`src/rtl/tinyqv_fetch_aligner.sv`:
```
// ---------------------------------------------------------------------------
// tinyqv_fetch_aligner
//
// Purpose:
//   Sits between the QSPI instruction fetch path and the TinyQV decoder.
//   Buffers an in-order stream of 16-bit halfwords in a small circular buffer
//   and presents one complete, right-aligned instruction (16-bit compressed or
//   32-bit) with its halfword PC. A 32-bit instruction whose halves arrive in
//   separate fetches is held until both halves are buffered. A flush drops
//   everything buffered and restarts the PC at new_pc.
//
// Ports:
//   clk          sole clock, rising edge
//   rstn         asynchronous active-low reset
//   in_data      next sequential halfword from fetch
//   in_valid     in_data valid
//   in_ready     buffer has room; halfword taken when in_valid && in_ready
//   flush        discard buffered halfwords, restart at new_pc
//   new_pc       halfword address of first halfword after a flush
//   instr        instruction; 16-bit instructions in [15:0], [31:16] = 0
//   instr_len    2'b01 = 16-bit, 2'b10 = 32-bit
//   instr_pc     halfword address of instr[15:0]
//   instr_valid  instr / instr_len / instr_pc valid
//   instr_ready  consumer takes instruction when instr_valid && instr_ready
//
// Configuration:
//   TINYQV_FETCH_BYPASS_EN  when defined, an incoming halfword may complete
//                           an instruction combinationally in the same cycle
//                           (empty buffer + 16-bit halfword, or a lone
//                           32-bit head + its upper half). Undefined: outputs
//                           depend on registered state only.
// ---------------------------------------------------------------------------
module tinyqv_fetch_aligner #(
   parameter int DEPTH_HW  = 4,
   parameter int ADDR_BITS = 24
) (
   input  logic                 clk,
   input  logic                 rstn,
   input  logic [15:0]          in_data,
   input  logic                 in_valid,
   output logic                 in_ready,
   input  logic                 flush,
   input  logic [ADDR_BITS-2:0] new_pc,
   output logic [31:0]          instr,
   output logic [1:0]           instr_len,
   output logic [ADDR_BITS-2:0] instr_pc,
   output logic                 instr_valid,
   input  logic                 instr_ready
);

   localparam int PTR_W = $clog2(DEPTH_HW);
   localparam int CNT_W = PTR_W + 1;
   localparam int PC_W  = ADDR_BITS - 1;

   logic [15:0]      buf_mem [DEPTH_HW];
   logic [PTR_W-1:0] rd_ptr_reg;
   logic [PTR_W-1:0] wr_ptr_reg;
   logic [CNT_W-1:0] count_reg;
   logic [PC_W-1:0]  pc_reg;

   logic [15:0] head_hw;
   logic [15:0] next_hw;
   logic        head_is_32;
   logic        buf_valid;
   logic [1:0]  buf_len;
   logic [31:0] buf_instr;

   logic        do_push;
   logic [1:0]  buf_pop;   // halfwords removed from the buffer this edge
   logic [1:0]  pc_adv;    // halfwords retired this edge (may exceed buf_pop with bypass)

   assign head_hw    = buf_mem[rd_ptr_reg];
   assign next_hw    = buf_mem[rd_ptr_reg + PTR_W'(1)];
   assign head_is_32 = (head_hw[1:0] == 2'b11);

   // The count qualifiers come first so an unwritten (empty) head never
   // leaks onto the outputs.
   assign buf_valid = (count_reg >= CNT_W'(2)) ||
                      ((count_reg != '0) && !head_is_32);
   assign buf_len   = ((count_reg != '0) && head_is_32) ? 2'b10 : 2'b01;
   assign buf_instr = head_is_32 ? {next_hw, head_hw} : {16'h0000, head_hw};

   always_comb begin
      in_ready    = (count_reg < CNT_W'(DEPTH_HW));
      instr_valid = buf_valid;
      instr       = buf_valid ? buf_instr : 32'h0000_0000;
      instr_len   = buf_len;
      instr_pc    = pc_reg;
      do_push     = in_valid && in_ready && !flush;
      buf_pop     = (buf_valid && instr_ready && !flush) ? buf_len : 2'd0;
      pc_adv      = buf_pop;
`ifdef TINYQV_FETCH_BYPASS_EN
      if (in_valid && !flush) begin
         if ((count_reg == '0) && (in_data[1:0] != 2'b11)) begin
            instr_valid = 1'b1;
            instr       = {16'h0000, in_data};
            instr_len   = 2'b01;
            if (instr_ready) begin
               // Consumed straight from the input; never written.
               do_push = 1'b0;
               pc_adv  = 2'd1;
            end
         end else if ((count_reg == CNT_W'(1)) && head_is_32) begin
            instr_valid = 1'b1;
            instr       = {in_data, head_hw};
            instr_len   = 2'b10;
            if (instr_ready) begin
               // Lower half leaves the buffer, upper half is never written.
               do_push = 1'b0;
               buf_pop = 2'd1;
               pc_adv  = 2'd2;
            end
         end
      end
`endif
   end

   always_ff @(posedge clk or negedge rstn) begin
      if (!rstn) begin
         count_reg  <= '0;
         rd_ptr_reg <= '0;
         wr_ptr_reg <= '0;
         pc_reg     <= '0;
      end else if (flush) begin
         count_reg  <= '0;
         rd_ptr_reg <= '0;
         wr_ptr_reg <= '0;
         pc_reg     <= new_pc;
      end else begin
         if (do_push) begin
            wr_ptr_reg <= wr_ptr_reg + PTR_W'(1);
         end
         // Pointers and pc are sized so the additions wrap naturally.
         rd_ptr_reg <= rd_ptr_reg + PTR_W'(buf_pop);
         pc_reg     <= pc_reg + PC_W'(pc_adv);
         count_reg  <= count_reg + CNT_W'(do_push) - CNT_W'(buf_pop);
      end
   end

   // Storage needs no reset: count gates every read of it.
   always_ff @(posedge clk) begin
      if (do_push) begin
         buf_mem[wr_ptr_reg] <= in_data;
      end
   end

endmodule
```
`config.mk`:
```
export PLATFORM = ihp-sg13g2
export DESIGN_NAME = tinyqv_fetch_aligner
export DESIGN_NICKNAME = d
export VERILOG_FILES = /design/src/rtl/tinyqv_fetch_aligner.sv
export SDC_FILE = /design/constraint.sdc
export NUM_CORES = 1
export LEC_CHECK = 0
export CAP_MARGIN = 5
export CORE_MARGIN = 20
export CORE_UTILIZATION = 25
export CTS_CLUSTER_SIZE = 5
export DETAILED_ROUTE_END_ITERATION = 8
export DONT_BUFFER_PORTS = 1
export HOLD_SLACK_MARGIN = 0.15
export PLACE_DENSITY = 0.42
export SLEW_MARGIN = 10
export SYNTH_ARGS = -nofsm -noshare
export SYNTH_HDL_FRONTEND = slang
export SYNTH_SLANG_ARGS = --single-unit
export TNS_END_PERCENT = 20
```
`constraint.sdc`:
```
create_clock -name clk -period 3.69 [get_ports clk]
set_input_delay 0.369 -clock clk [delete_from_list [all_inputs] [get_ports clk]]
set_output_delay 0.369 -clock clk [all_outputs]
set_load 0.05 [all_outputs]
```
* Word-level counts from Yosys, hierarchy flattened
Memory sizes are Yosys's and may differ from the RTL's.
Index checks and enable logic that the tools add are counted.
W data, S select, Z words.
** Storage, ports and cells
- Word-level logic and storage cells :: 36
- RAM bits :: 64
- Register bits after elaboration :: 30
- Output and inout port bits :: 59
- Memories :: 1
- Bits of input ports :: 44
** Cells by class
- Reductions and logical operators :: 11
- Equality and inequality tests :: 1
- $add $sub $neg :: 6
- Muxes and demuxes :: 11
- Magnitude comparators :: 2
** Memories
- buf_mem :: words 4, width 16, rd ports 2, clocked after Yosys merged registers in 0, write ports 1, line 55 : logic [15:0] buf_mem [DEPTH_HW];
** Operators with widths (count)
- $mux W32 :: 2
- $add A23 B2 Y23 :: 1
- $mux W23 :: 1
- $mux W2 :: 5
- $logic_and A1 B1 Y1 :: 6
- $add A2 B1 Y2 const B :: 2
- $add A3 B1 Y3 :: 1
- $ge A3 B2 Y1 const B :: 1
- $lt A3 B3 Y1 const B :: 1
- $mux W3 :: 1
- $reduce_bool A3 Y1 :: 1
- $sub A3 B2 Y3 :: 1
- $add A2 B2 Y2 :: 1
- $eq A2 B2 Y1 const B :: 1
- $logic_not A1 Y1 :: 2
- $mux W1 :: 2
- $reduce_bool A2 Y1 :: 1
- $logic_or A1 B1 Y1 :: 1

* Longest topological paths before layout
Gate-level depths: netlist of run 1.
An unclocked memory read counts as a cell.
- Word-level depth :: 10
- Depth in mapped cells :: 11

* Worst setup path after synthesis of run 1
No wires, ideal clock.
- Path kind :: reg2out
- Start point :: register rd_ptr_reg[0]
- End point :: output instr[10]
- Buffers on the path :: 5
- Stages on the path, launching flop included :: 11
- Slack :: 1906 ps
- Data required time :: 3321 ps
- Arrival :: 1415 ps
- Path through :: dfrbpq_1 buf_4 mux4_1 buf_2 a21o_1 buf_4 and2_1 buf_4 inv_2 buf_2 and2_1
** On the way
- Cells in the longest elaborated chain, start to end :: 6
** RTL lines
- start, declared :: line 56 : logic [PTR_W-1:0] rd_ptr_reg;
- start signal, assigned :: line 134 : rd_ptr_reg <= rd_ptr_reg + PTR_W'(buf_pop);
- $mem_v2 Z4 W16
- $eq A2 B2 Y1 :: line 74 : assign head_is_32 = (head_hw[1:0] == 2'b11);
- $logic_not A1 Y1 :: line 79 : ((count_reg != '0) && !head_is_32);
- $logic_and A1 B1 Y1 :: line 79
- $logic_or A1 B1 Y1 :: line 78 : assign buf_valid = (count_reg >= CNT_W'(2)) ||
- named net instr_valid :: line 47 : output logic instr_valid,
- $mux W32 :: line 86 : instr = buf_valid ? buf_instr : 32'h0000_0000;
- end, declared :: line 44 : output logic [31:0] instr,
The timed path passes the listed nets, and every way through them passes these cells.

* Worst setup path after layout of run 1
Ends and elaborated chain as after synthesis.

==> summary.md, run 1 <==
| Metric | Value |
|---|---|
| Initial antenna violation count | `0` |
| Fmax | `0.369 GHz` |
| CP Class | `register to output pin` |
| Largest register FFs | `64` |
| CP Max Fanout | `8` |
| N_taps | `0` |
| Hold WS | `153 ps` |
| PwrDens | `294 nW/µm²` |
| Register area share after synthesis | `47.5%` |
| Area of the multi-input gates | `4660 µm²` |
| Core area | `37900 µm²` |
| HPWL after DPL | `16500 µm` |
| Drt drc | `0` |
| Synthesized instance count | `471` |
| Worst-margin pin slew | `590 ps` |
| I/O pin total | `103` |
| NumNets Final | `603` |
| Critical R2R Capture | `instr_pc[14]$_DFF_PN0_` |
| Die Area | `56200 µm²` |
| Gp weighted congestion | `0.512` |
| Post-synthesis register bit count | `94` |
| Metal3 Track Usage GR | `8.83%` |
| Clk slew on worst S/H paths | `30 ps` |
| Initial DRC Count | `175` |
| Critical Path Source Type | `register` |
| Hold path depth | `1` |
| Final Setup Violations | `0` |
| R2R depth | `9` |
| Fillers | `2485` |
| Final setup TNS | `0 ps` |
| Area grow syn2layout | `13.6%` |
| # Max-Cap Violations | `0` |
| Reg area | `4600 µm²` |
| Routed vias/inst | `6.65` |
| Largest net degree at the start of global routing | `71` |
| Total GRT Usage | `5.22%` |
| Setup crit end | `instr[10]` |
| VDD IR-drop max | `3.06 mV` |
| Synth Warn # | `1` |
| Unrepaired setup endpoints after global routing | `no` |
| Total power | `0.00324 W` |
| DRT Pass-1 Iters | `4` |
| CP startpoint | `rd_ptr_reg[0]$_DFF_PN0_` |
| CTS Buf Count | `17` |
| Metal2 Use GR | `12.4%` |
| Status | `finished, violations left` |
| CP Capture Type | `output pin` |
| Placed Instances | `526` |
| Avg Inst Size Synth | `20.6 µm²` |
| Vias in the first global route | `4004` |
| Most Used Layer, Global Route | `Metal2` |
| R2R Path Start | `rd_ptr_reg[0]$_DFF_PN0_` |
| I/O Buffers | `0` |
| Post-synth cell types | `33` |
| Max-fanout violation count | `1` |
| GRT overflow | `0` |
| Setup slack, reg-to-reg | `1540 ps` |
| Num rows | `51` |
| WP data arrival | `2340 ps` |
| CTS Buffer Depth | `2` |
| Starting Density | `25.6%` |
| Final Hold Fails | `0` |
| Synthesized cell area | `9700 µm²` |
| Skew final | `14.6 ps` |
| Final wirelength | `21900 µm` |
| Final core utilization | `29.1%` |
| ANT cells | `0` |
| Via count | `3715` |
| Global Route Metal4 Usage | `0%` |
| Post-CTS Setup Bufs | `0` |
| Slowest cell on crit path | `mux4_1` |
| CP cell instances | `buf_1 -> mux4_1 -> a21o_1 -> and2_1 -> inv_2 -> buf_1 -> and2_1` |
| DR WL/cell | `39.2 µm` |
| Final period util | `73.4%` |
| Die boundary width | `237 µm` |
| Required time worst endpoint | `3320 ps` |
| CTS tree | `done` |
| Cell Count, Final, Fillers Out | `559` |
| CP max stage delay | `390 ps` |
| Clock Sink Count | `94` |
| Clk root buf | `buf_8` |
| Crit path time final | `2710 ps` |
| Die height | `237 µm` |
| Clock Latency Late Sink | `310 ps` |
| Final Max Tran Viols | `0` |
| LEAKAGE | `1740 nW` |
| Worst rel slew slack | `76.5%` |
| First-pass GRT wire length | `31900 µm` |
| Failing checks | `fanout limit` |
| Antenna Nets Post-Route | `0` |
| CTS HTree Levels | `4` |
| Share of layout cells above drive strength 1 | `3.40%` |
| HP Class | `primary input to register` |
==> per-layer routing <==
layer   up-vias  routed length (µm)
Metal4        2                 150
Metal2     1751               11400
Metal3       29               10300
Metal5        -                   9
Metal1     1933                   -
==> placed cells by master (no fill, tap or decap) <==
cell	count
dfrbpq_1	94
mux2_1	67
tiehi	64
mux4_1	32
buf_1	32
nor2b_1	31
nand3_1	26
nand2_1	26
and2_1	21
o21ai_1	21
buf_16	16
nor2_1	15
inv_1	15
dlygate4sd3_1	14
xnor2_1	10
nand4_1	9
nor4_1	8
or4_1	8
a221oi_1	7
nand3b_1	6
a22oi_1	6
a21o_1	5
or3_1	5
nor3_1	5
a21oi_1	3
nand2b_1	3
or2_1	2
and3_1	2
and4_1	2
inv_2	1
nor4_2	1
xor2_1	1
buf_8	1
==> cells by family after synthesis <==
| logic type | Yosys count | synth area share (%) |
|---|---|---|
| simple gates | 170 | 16.6 |
| compound gates | 42 | 4.62 |
| other cells | 1 | 0.0748 |
| mux | 99 | 25.1 |
| flops | 94 | 47.5 |
| buf+inv | 54 | 4.49 |
| xor+xnor | 11 | 1.65 |
==> layout make-up <==
cell class	count	area share, %
multi-input combinational	322	42.2
sequential	94	41.8
clock buffer	17	6.80
tie	64	4.21
timing repair buffer	46	4.18
inverter	14	0.708
clock inverter	2	0.0987
==> critical path, delay by kind of cell, from the launching register on <==
kind | cells | cell delay, ps
buffers and inverters | 3 | 710
and+or+nand+nor | 2 | 500
muxes | 1 | 390
AOI/OAI and AO/OA | 1 | 230
DFF | 1 | 200
==> report_power, final <==
group | internal (W) | switching [W]
Clock | 0.000651 | 0.000325
Sequential | 0.00165 | 0.000157
Combinational | 0.000265 | 0.000193
Total | 0.00256 | 0.000675
==> Yosys cell counts <==
cell | instances | share of area, %
or3_1 | 5 | 0.65
nor2b_1 | 31 | 2.9
a21oi_1 | 3 | 0.28
nand3_1 | 26 | 2.4
nand2b_1 | 3 | 0.28
nand2_1 | 26 | 1.9
o21ai_1 | 21 | 2.0
xor2_1 | 1 | 0.15
buf_1 | 23 | 1.7
nand4_1 | 9 | 1.0
nor2_1 | 15 | 1.1
inv_1 | 13 | 0.73
xnor2_1 | 10 | 1.5
inv_2 | 1 | 0.075
buf_8 | 1 | 0.24
a221oi_1 | 7 | 1.0
buf_4 | 4 | 0.60
nor4_1 | 8 | 0.90
a22oi_1 | 6 | 0.67
tiehi | 1 | 0.075
buf_2 | 12 | 1.1
and2_1 | 21 | 2.0
a21o_1 | 5 | 0.65
nor4_2 | 1 | 0.22
dfrbpq_1 | 94 | 47
mux4_1 | 32 | 13
and3_1 | 2 | 0.26
nor3_1 | 5 | 0.47
or2_1 | 2 | 0.19
nand3b_1 | 6 | 0.79
or4_1 | 8 | 1.2
mux2_1 | 67 | 13
and4_1 | 2 | 0.30
==> stage by stage <==
stage	instance area (µm²)	setup slack (ps)
after floorplan	10200	1910
after global placement	10000	1330
after detailed placement	10000	1260
after CTS	10800	902
after global routing	11000	779
final	11000	981
==> repair_timing <==
item / in CTS / in global routing
hold endpoints to repair: 0 / 21
setup endpoints to repair: 0 / 0
gates resized for setup: 0 / 0
hold buffers: 0 / 14
==> worst min-delay path by stage <==
stage / start / end
detailed placement: buf_mem[1][11]$_DFFE_PP_ / buf_mem[1][11]$_DFFE_PP_
finish: flush / wr_ptr_reg[0]$_DFFE_PN0P_
global placement: buf_mem[3][13]$_DFFE_PP_ / buf_mem[3][13]$_DFFE_PP_
global route: in_data[10] / buf_mem[1][10]$_DFFE_PP_
floorplan: buf_mem[2][12]$_DFFE_PP_ / buf_mem[2][12]$_DFFE_PP_
CTS: new_pc[1] / instr_pc[1]$_DFF_PN0_
Note: power is estimated with default switching activity, not from simulation.
==> run 2, diff against run 1 <==
--- a/config.mk
+++ b/config.mk
@@ -12,7 +12,7 @@
 export DETAILED_ROUTE_END_ITERATION = 8
 export DONT_BUFFER_PORTS = 1
 export HOLD_SLACK_MARGIN = 0.15
-export PLACE_DENSITY = 0.42
+export PLACE_DENSITY = 0.43
 export SLEW_MARGIN = 10
 export SYNTH_ARGS = -nofsm -noshare
 export SYNTH_HDL_FRONTEND = slang
==> constraint.sdc (replaced) <==
create_clock -name clk -period 2.4 [get_ports clk]
set_input_delay 0.24 -clock clk [delete_from_list [all_inputs] [get_ports clk]]
set_output_delay 0.24 -clock clk [all_outputs]
set_load 0.05 [all_outputs]
==> summary.md, run 2 (synthesis results as in run 1) <==
| Metric | Value |
|---|---|
| Status | `finished, violations left (unchanged)` |
| Failing checks | `fanout limit (unchanged)` |
| Unrepaired setup endpoints after global routing | `no (unchanged)` |
| DRT Pass-1 Iters | `4 (unchanged)` |
| Starting Density | `25.6% (unchanged)` |
| Core area | `37900 µm² (unchanged)` |
| Clock Latency Late Sink | `300 ps (was 310 ps)` |
| Share of layout cells above drive strength 1 | `7.31% (was 3.40%)` |
| Cell Count, Final, Fillers Out | `643 (was 559)` |
| Critical Path Source Type | `register (unchanged)` |
| N_taps | `0 (unchanged)` |
| CTS Buf Count | `17 (unchanged)` |
| Die boundary width | `237 µm (unchanged)` |
| Fillers | `2408 (was 2485)` |
| Critical R2R Capture | `instr_pc[1]$_DFF_PN0_ (was instr_pc[14]$_DFF_PN0_)` |
| Family with the most delay on the worst path | `buffers and inverters (unchanged)` |
| Area grow syn2layout | `28.0% (was 13.6%)` |
| Vias in the first global route | `4413 (was 4004)` |
| Instance count on the critical path | `7 (unchanged)` |
| Reg area | `4600 µm² (unchanged)` |
| Clk root buf | `buf_8 (unchanged)` |
| Worst rel slew slack | `78.9% (was 76.5%)` |
| Post-route setup slack | `245 ps (was 981 ps)` |
| DR WL/cell | `34.5 µm (was 39.2 µm)` |
| VDD IR-drop max | `7.77 mV (was 3.06 mV)` |
| Commonest non-fill, non-tap cell in the layout | `dfrbpq_1 (unchanged)` |
| Fmax | `0.464 GHz` |
| Comb pwr share | `16.2% (was 14.2%)` |
| Antenna Nets Post-Route | `0 (unchanged)` |
| Routed vias/inst | `6.26 (was 6.65)` |
| I/O Buffers | `0 (unchanged)` |
| Crit path time final | `2150 ps` |
| Final period util | `89.8%` |
| Max-fanout violation count | `1 (unchanged)` |
| Place WS | `429 ps (was 1260 ps)` |
| Final setup TNS | `0 ps (unchanged)` |
| Clk slew on worst S/H paths | `30 ps (about the same)` |
| Die Area | `56200 µm² (unchanged)` |
| CP cell instances | `mux4_1 -> a21o_1 -> and2_1 -> inv_2 -> buf_2 -> and2_1 -> buf_8 (was buf_1 -> mux4_1 -> a21o_1 -> and2_1 -> inv_2 -> buf_1 -> and2_1)` |
| CP Max Fanout | `8 (unchanged)` |
| CTS tree | `done (unchanged)` |
| NumNets Final | `687 (was 603)` |
| Final wirelength | `22200 µm (was 21900 µm)` |
| CP max stage delay | `380 ps (was 390 ps)` |
| Area of the multi-input gates | `4660 µm² (unchanged)` |
| Skew final | `12.5 ps (was 14.6 ps)` |
| Metal3 WL | `10800 µm (was 10300 µm)` |
| CTS HTree Levels | `4 (unchanged)` |
| Max Used Layer | `Metal4 (was Metal5)` |
| Total GRT Usage | `5.34% (was 5.22%)` |
| Num rows | `51 (unchanged)` |
| Setup slack, reg-to-reg | `590 ps (was 1540 ps)` |
| Final Max Tran Viols | `0 (unchanged)` |
| Switching power | `0.00105 W (was 0.000675 W)` |
| Via count | `4026 (was 3715)` |
| HPWL after DPL | `16200 µm (was 16500 µm)` |
| Hold path depth | `3 (was 1)` |
| Drt drc | `0 (unchanged)` |
| Gp weighted congestion | `0.493 (was 0.512)` |
| I/O pin total | `103 (unchanged)` |
| Die height | `237 µm (unchanged)` |
| LEAKAGE | `1690 nW (was 1740 nW)` |
| R2R depth | `6 (was 9)` |
| R2R Path Start | `rd_ptr_reg[0]$_DFF_PN0_ (unchanged)` |
| Largest net degree at the start of global routing | `65 (was 71)` |
| Final Hold Fails | `0 (unchanged)` |
| WP data arrival | `1910 ps (was 2340 ps)` |
| CP Capture Type | `output pin (unchanged)` |
| Hold Crit Endpoint | `instr_pc[12]$_DFF_PN0_ (was wr_ptr_reg[0]$_DFFE_PN0P_)` |
| PwrDens | `410 nW/µm² (was 294 nW/µm²)` |
| Metal4 WL | `136 µm (was 150 µm)` |
| Most used cell, CP | `and2_1` |
| Final Setup Violations | `0 (unchanged)` |
| Slowest cell on crit path | `mux4_1 (unchanged)` |
| CTS Buffer Depth | `2 (unchanged)` |
| ANT cells | `0 (unchanged)` |
| # Max-Cap Violations | `0 (unchanged)` |
| Worst-margin pin slew | `529 ps (was 590 ps)` |
| Post-CTS Setup Bufs | `0 (unchanged)` |
| Crit path buffers/inverters | `3 (unchanged)` |
| Wire length on Metal2 | `11300 µm (was 11400 µm)` |
| Required time worst endpoint | `2160 ps (was 3320 ps)` |
| Clock Sink Count | `94 (unchanged)` |
| Switching Share | `20.7% (was 20.8%)` |
| Clock power share | `29.3% (was 30.2%)` |
| Placed Instances | `559 (was 526)` |
| First-pass GRT wire length | `33300 µm (was 31900 µm)` |
| Initial antenna violation count | `0 (unchanged)` |
| Seq pwr share | `54.5% (was 55.7%)` |
| Hold path start | `flush (unchanged)` |
| Commonest non-fill, non-tap cells in the layout | `dfrbpq_1 (94), mux2_1 (67), tiehi (64) (unchanged)` |
| Initial DRC Count | `159 (was 175)` |
| HP Class | `primary input to register (unchanged)` |
| Largest register FFs | `64 (unchanged)` |
| CP Class | `register to output pin (unchanged)` |
| Internal | `0.00403 W (was 0.00256 W)` |
| GRT overflow | `0 (unchanged)` |
[run 2: cell count changes in the layout (fill, tap and decap cells not counted), sizes merged]
cell,previous run,this run
dlygate4sd3,14,61
buf,49,86
[run 2: repair_timing]
item / CTS / global route
gates resized for setup: 0 / 2
hold buffers: 60 / 1
setup endpoints to repair: 0 / 11
endpoints found under the hold margin: 124 / 1
[run 2: worst reg2reg max path, delay by kind of cell (launching register included)]
| kind | cells | stage delay, ps |
|---|---|---|
| buf+inv | 1 | 370 |
| compound gates | 3 | 500 |
| mux | 1 | 380 |
| flops | 1 | 330 |
| xor+xnor | 1 | 140 |
[run 2: area by class of cell]
cell class / instances / area share (%)
Inverter: 14 / 0.628
Clock inverter: 2 / 0.0876
Tie cell: 64 / 3.74
Timing Repair Buffer: 130 / 15.0
Multi-Input combinational cell: 322 / 37.5
Sequential cell: 94 / 37.1
Clock buffer: 17 / 6.03
[run 2: how the worst max path moves through the flow]
stage / startpoint / to
floorplan: rd_ptr_reg[0]$_DFF_PN0_ / instr[10]
global placement: rd_ptr_reg[0]$_DFF_PN0_ / instr[3]
global route: rd_ptr_reg[0]$_DFF_PN0_ / instr[5]
detailed placement: rd_ptr_reg[0]$_DFF_PN0_ / instr[3]
CTS: rd_ptr_reg[0]$_DFF_PN0_ / instr[3]
finish: rd_ptr_reg[0]$_DFF_PN0_ / instr[6]
[run 2: power by group through the flow]
stage | logic (W) | clock network, W | registers (W)
5_1_grt | 0.000896 | 0.00159 | 0.00280
3_5_place_dp | 0.000739 | 0 | 0.00279
3_3_place_gp | 0.000740 | 0 | 0.00278
6_report | 0.000824 | 0.00149 | 0.00277
4_1_cts | 0.000829 | 0.00152 | 0.00278
2_1_floorplan | 0.000617 | 0 | 0.00272
[run 2: metrics by stage]
step           util (%)  total power [W]  hold slack (ps)  area, µm²
2_1_floorplan         -          0.00333              308      10200
3_3_place_gp       28.0          0.00352              319      10600
3_5_place_dp       28.0          0.00353              322      10600
4_1_cts            32.6          0.00513              151      12400
5_1_grt            32.7          0.00529              160      12400
6_report           32.7          0.00509              117      12400
[run 2: routing by layer]
metal,vias to the layer above,track usage [%]
Metal1,2103,-
Metal2,1897,12.3
Metal3,26,9.31
Metal4,0,0
Metal5,-,0
==> run 3, diff against run 2 <==
--- a/config.mk
+++ b/config.mk
@@ -7,12 +7,12 @@
 export LEC_CHECK = 0
 export CAP_MARGIN = 5
 export CORE_MARGIN = 20
-export CORE_UTILIZATION = 25
+export CORE_UTILIZATION = 35
 export CTS_CLUSTER_SIZE = 5
 export DETAILED_ROUTE_END_ITERATION = 8
 export DONT_BUFFER_PORTS = 1
 export HOLD_SLACK_MARGIN = 0.15
-export PLACE_DENSITY = 0.43
+export PLACE_DENSITY = 0.55
 export SLEW_MARGIN = 10
 export SYNTH_ARGS = -nofsm -noshare
 export SYNTH_HDL_FRONTEND = slang
==> summary.md, run 3 (synthesis results as in run 1) <==
| Metric | Value |
|---|---|
| Clock Sink Count | `94 (unchanged)` |
| Slowest cell on crit path | `dfrbpq_1 (was mux4_1)` |
| Crit path buffers/inverters | `3 (unchanged)` |
| Crit path time final | `2190 ps (was 2150 ps)` |
| Final Setup Violations | `0 (unchanged)` |
| WP data arrival | `1950 ps (was 1910 ps)` |
| I/O Buffers | `0 (unchanged)` |
| CP Max Fanout | `8 (unchanged)` |
| Total GRT Usage | `6.44% (was 5.34%)` |
| First-pass GRT wire length | `30300 µm (was 33300 µm)` |
| DRT Pass-1 Iters | `4 (unchanged)` |
| Final wirelength | `21000 µm (was 22200 µm)` |
| Max-fanout violation count | `1 (unchanged)` |
| I/O pin total | `103 (unchanged)` |
| Core area | `27000 µm² (was 37900 µm²)` |
| Antenna Nets Post-Route | `0 (unchanged)` |
| Initial antenna violation count | `0 (unchanged)` |
| Fmax | `0.458 GHz (was 0.464 GHz)` |
| Vias in the first global route | `4151 (was 4413)` |
| Status | `finished, violations left (unchanged)` |
| Clk slew on worst S/H paths | `30 ps (about the same)` |
| Clock Latency Late Sink | `310 ps (was 300 ps)` |
| VDD IR-drop max | `3.94 mV (was 7.77 mV)` |
| CTS HTree Levels | `4 (unchanged)` |
| CTS Buffer Depth | `2 (unchanged)` |
| N_taps | `0 (unchanged)` |
| Required time worst endpoint | `2160 ps (about the same)` |
| Most used cell, CP | `and2_1 (unchanged)` |
| # Max-Cap Violations | `0 (unchanged)` |
| Final Hold Fails | `0 (unchanged)` |
| Final period util | `91.1% (was 89.8%)` |
| Die boundary width | `207 µm (was 237 µm)` |
| HP Class | `primary input to register (unchanged)` |
| LEAKAGE | `1010 nW (was 1690 nW)` |
| Skew final | `17.0 ps (was 12.5 ps)` |
| Starting Density | `35.9% (was 25.6%)` |
| Failing checks | `fanout limit (unchanged)` |
| Clk root buf | `buf_8 (unchanged)` |
| Place WS | `406 ps (was 429 ps)` |
| Post-route setup slack | `215 ps (was 245 ps)` |
| Worst-margin pin slew | `519 ps (was 529 ps)` |
| Family with the most delay on the worst path | `buffers and inverters (unchanged)` |
| Drt drc | `0 (unchanged)` |
| Setup slack, reg-to-reg | `490 ps (was 590 ps)` |
| Commonest non-fill, non-tap cell in the layout | `dfrbpq_1 (unchanged)` |
| GRT overflow | `0 (unchanged)` |
| Area grow syn2layout | `28.9% (was 28.0%)` |
| Unrepaired setup endpoints after global routing | `no (unchanged)` |
| Share of layout cells above drive strength 1 | `8.88% (was 7.31%)` |
| Gp weighted congestion | `0.503 (was 0.493)` |
| CP Capture Type | `output pin (unchanged)` |
| ANT cells | `0 (unchanged)` |
| HPWL after DPL | `15100 µm (was 16200 µm)` |
| DR WL/cell | `32.8 µm (was 34.5 µm)` |
| Final setup TNS | `0 ps (unchanged)` |
| CP cell instances | `mux4_1 -> a21o_1 -> and2_1 -> inv_2 -> buf_1 -> and2_1 -> buf_8 (was mux4_1 -> a21o_1 -> and2_1 -> inv_2 -> buf_2 -> and2_1 -> buf_8)` |
| Num rows | `43 (was 51)` |
| Final Max Tran Viols | `0 (unchanged)` |
| Via count | `4015 (was 4026)` |
| Die height | `207 µm (was 237 µm)` |
| Total power | `0.00509 W (about the same)` |
| CTS tree | `done (unchanged)` |
| NumNets Final | `686 (was 687)` |
| Largest register FFs | `64 (unchanged)` |
| Commonest non-fill, non-tap cells in the layout | `dfrbpq_1 (94), mux2_1 (67), tiehi (64) (unchanged)` |
| Worst rel slew slack | `79.3% (was 78.9%)` |
| CP max stage delay | `330 ps (was 380 ps)` |
| Die Area | `42600 µm² (was 56200 µm²)` |
| CTS Buf Count | `17 (unchanged)` |
| Largest net degree at the start of global routing | `50 (was 65)` |
| CP Class | `register to output pin (unchanged)` |
| Routed vias/inst | `6.25 (was 6.26)` |
| Initial DRC Count | `212 (was 159)` |
| PwrDens | `407 nW/µm² (was 410 nW/µm²)` |
| Critical Path Source Type | `register (unchanged)` |
## run 3: where the power goes
part | switching [W] | internal (W)
clock network | 0.000489 | 0.00100
registers | 0.000242 | 0.00253
logic | 0.000320 | 0.000510
## run 3: metal layers
metal   routed length (µm)  track usage [%]  vias to the layer above
Metal5                   0                0                        -
Metal4                 133                0                        0
Metal3                9740             10.4                       34
Metal2               11200             16.0                     1881
Metal1                   -                -                     2100
## run 3: timing repair
action,CTS,global route
hold endpoints to repair,124,0
gates resized for setup,0,1
hold buffers,51,0
setup endpoints to repair,0,13
setup buffers,0,4
## run 3: worst register-to-register path, delay by kind of cell, from the launching register on
kind | cells | stage delay [ps]
multiplexers | 1 | 330
flip-flops | 1 | 330
AO/OA/AOI/OAI | 1 | 210
AND/OR/NAND/NOR | 3 | 410
buffers and inverters | 3 | 490
## run 3: area by class of cell
type                    count  area, µm²
clock inverters             2       10.9
tie cells                  64        464
multi-input cells         322       4660
flip-flops and latches     94       4600
inverters                  14       78.0
fillers                  1501      14500
repair buffers            129       1950
clock buffers              17        749
## run 3: path summary, 6_finish.rpt
path | from | to | depth (start not counted)
setup / recovery | rd_ptr_reg[0]$_DFF_PN0_ | instr[10] | 7
setup reg to reg | rd_ptr_reg[0]$_DFF_PN0_ | instr_pc[17]$_DFF_PN0_ | 8
hold reg to reg | buf_mem[3][10]$_DFFE_PP_ | buf_mem[3][10]$_DFFE_PP_ | 1
max in group asynchronous | rstn | instr_pc[11]$_DFF_PN0_ | 3
min in group asynchronous | rstn | wr_ptr_reg[1]$_DFFE_PN0P_ | 2
hold / removal | flush | instr_pc[19]$_DFF_PN0_ | 3
## run 3: stage by stage
stage / cells / area, µm² / hold slack (ps) / util [%]
after floorplan: 534 / 10200 / 308 / -
after global placement: 560 / 10800 / 319 / 40.1
after detailed placement: 560 / 10800 / 324 / 40.1
after CTS: 630 / 12400 / 153 / 46.0
after global routing: 642 / 12500 / 178 / 46.4
final: 642 / 12500 / 126 / 46.4
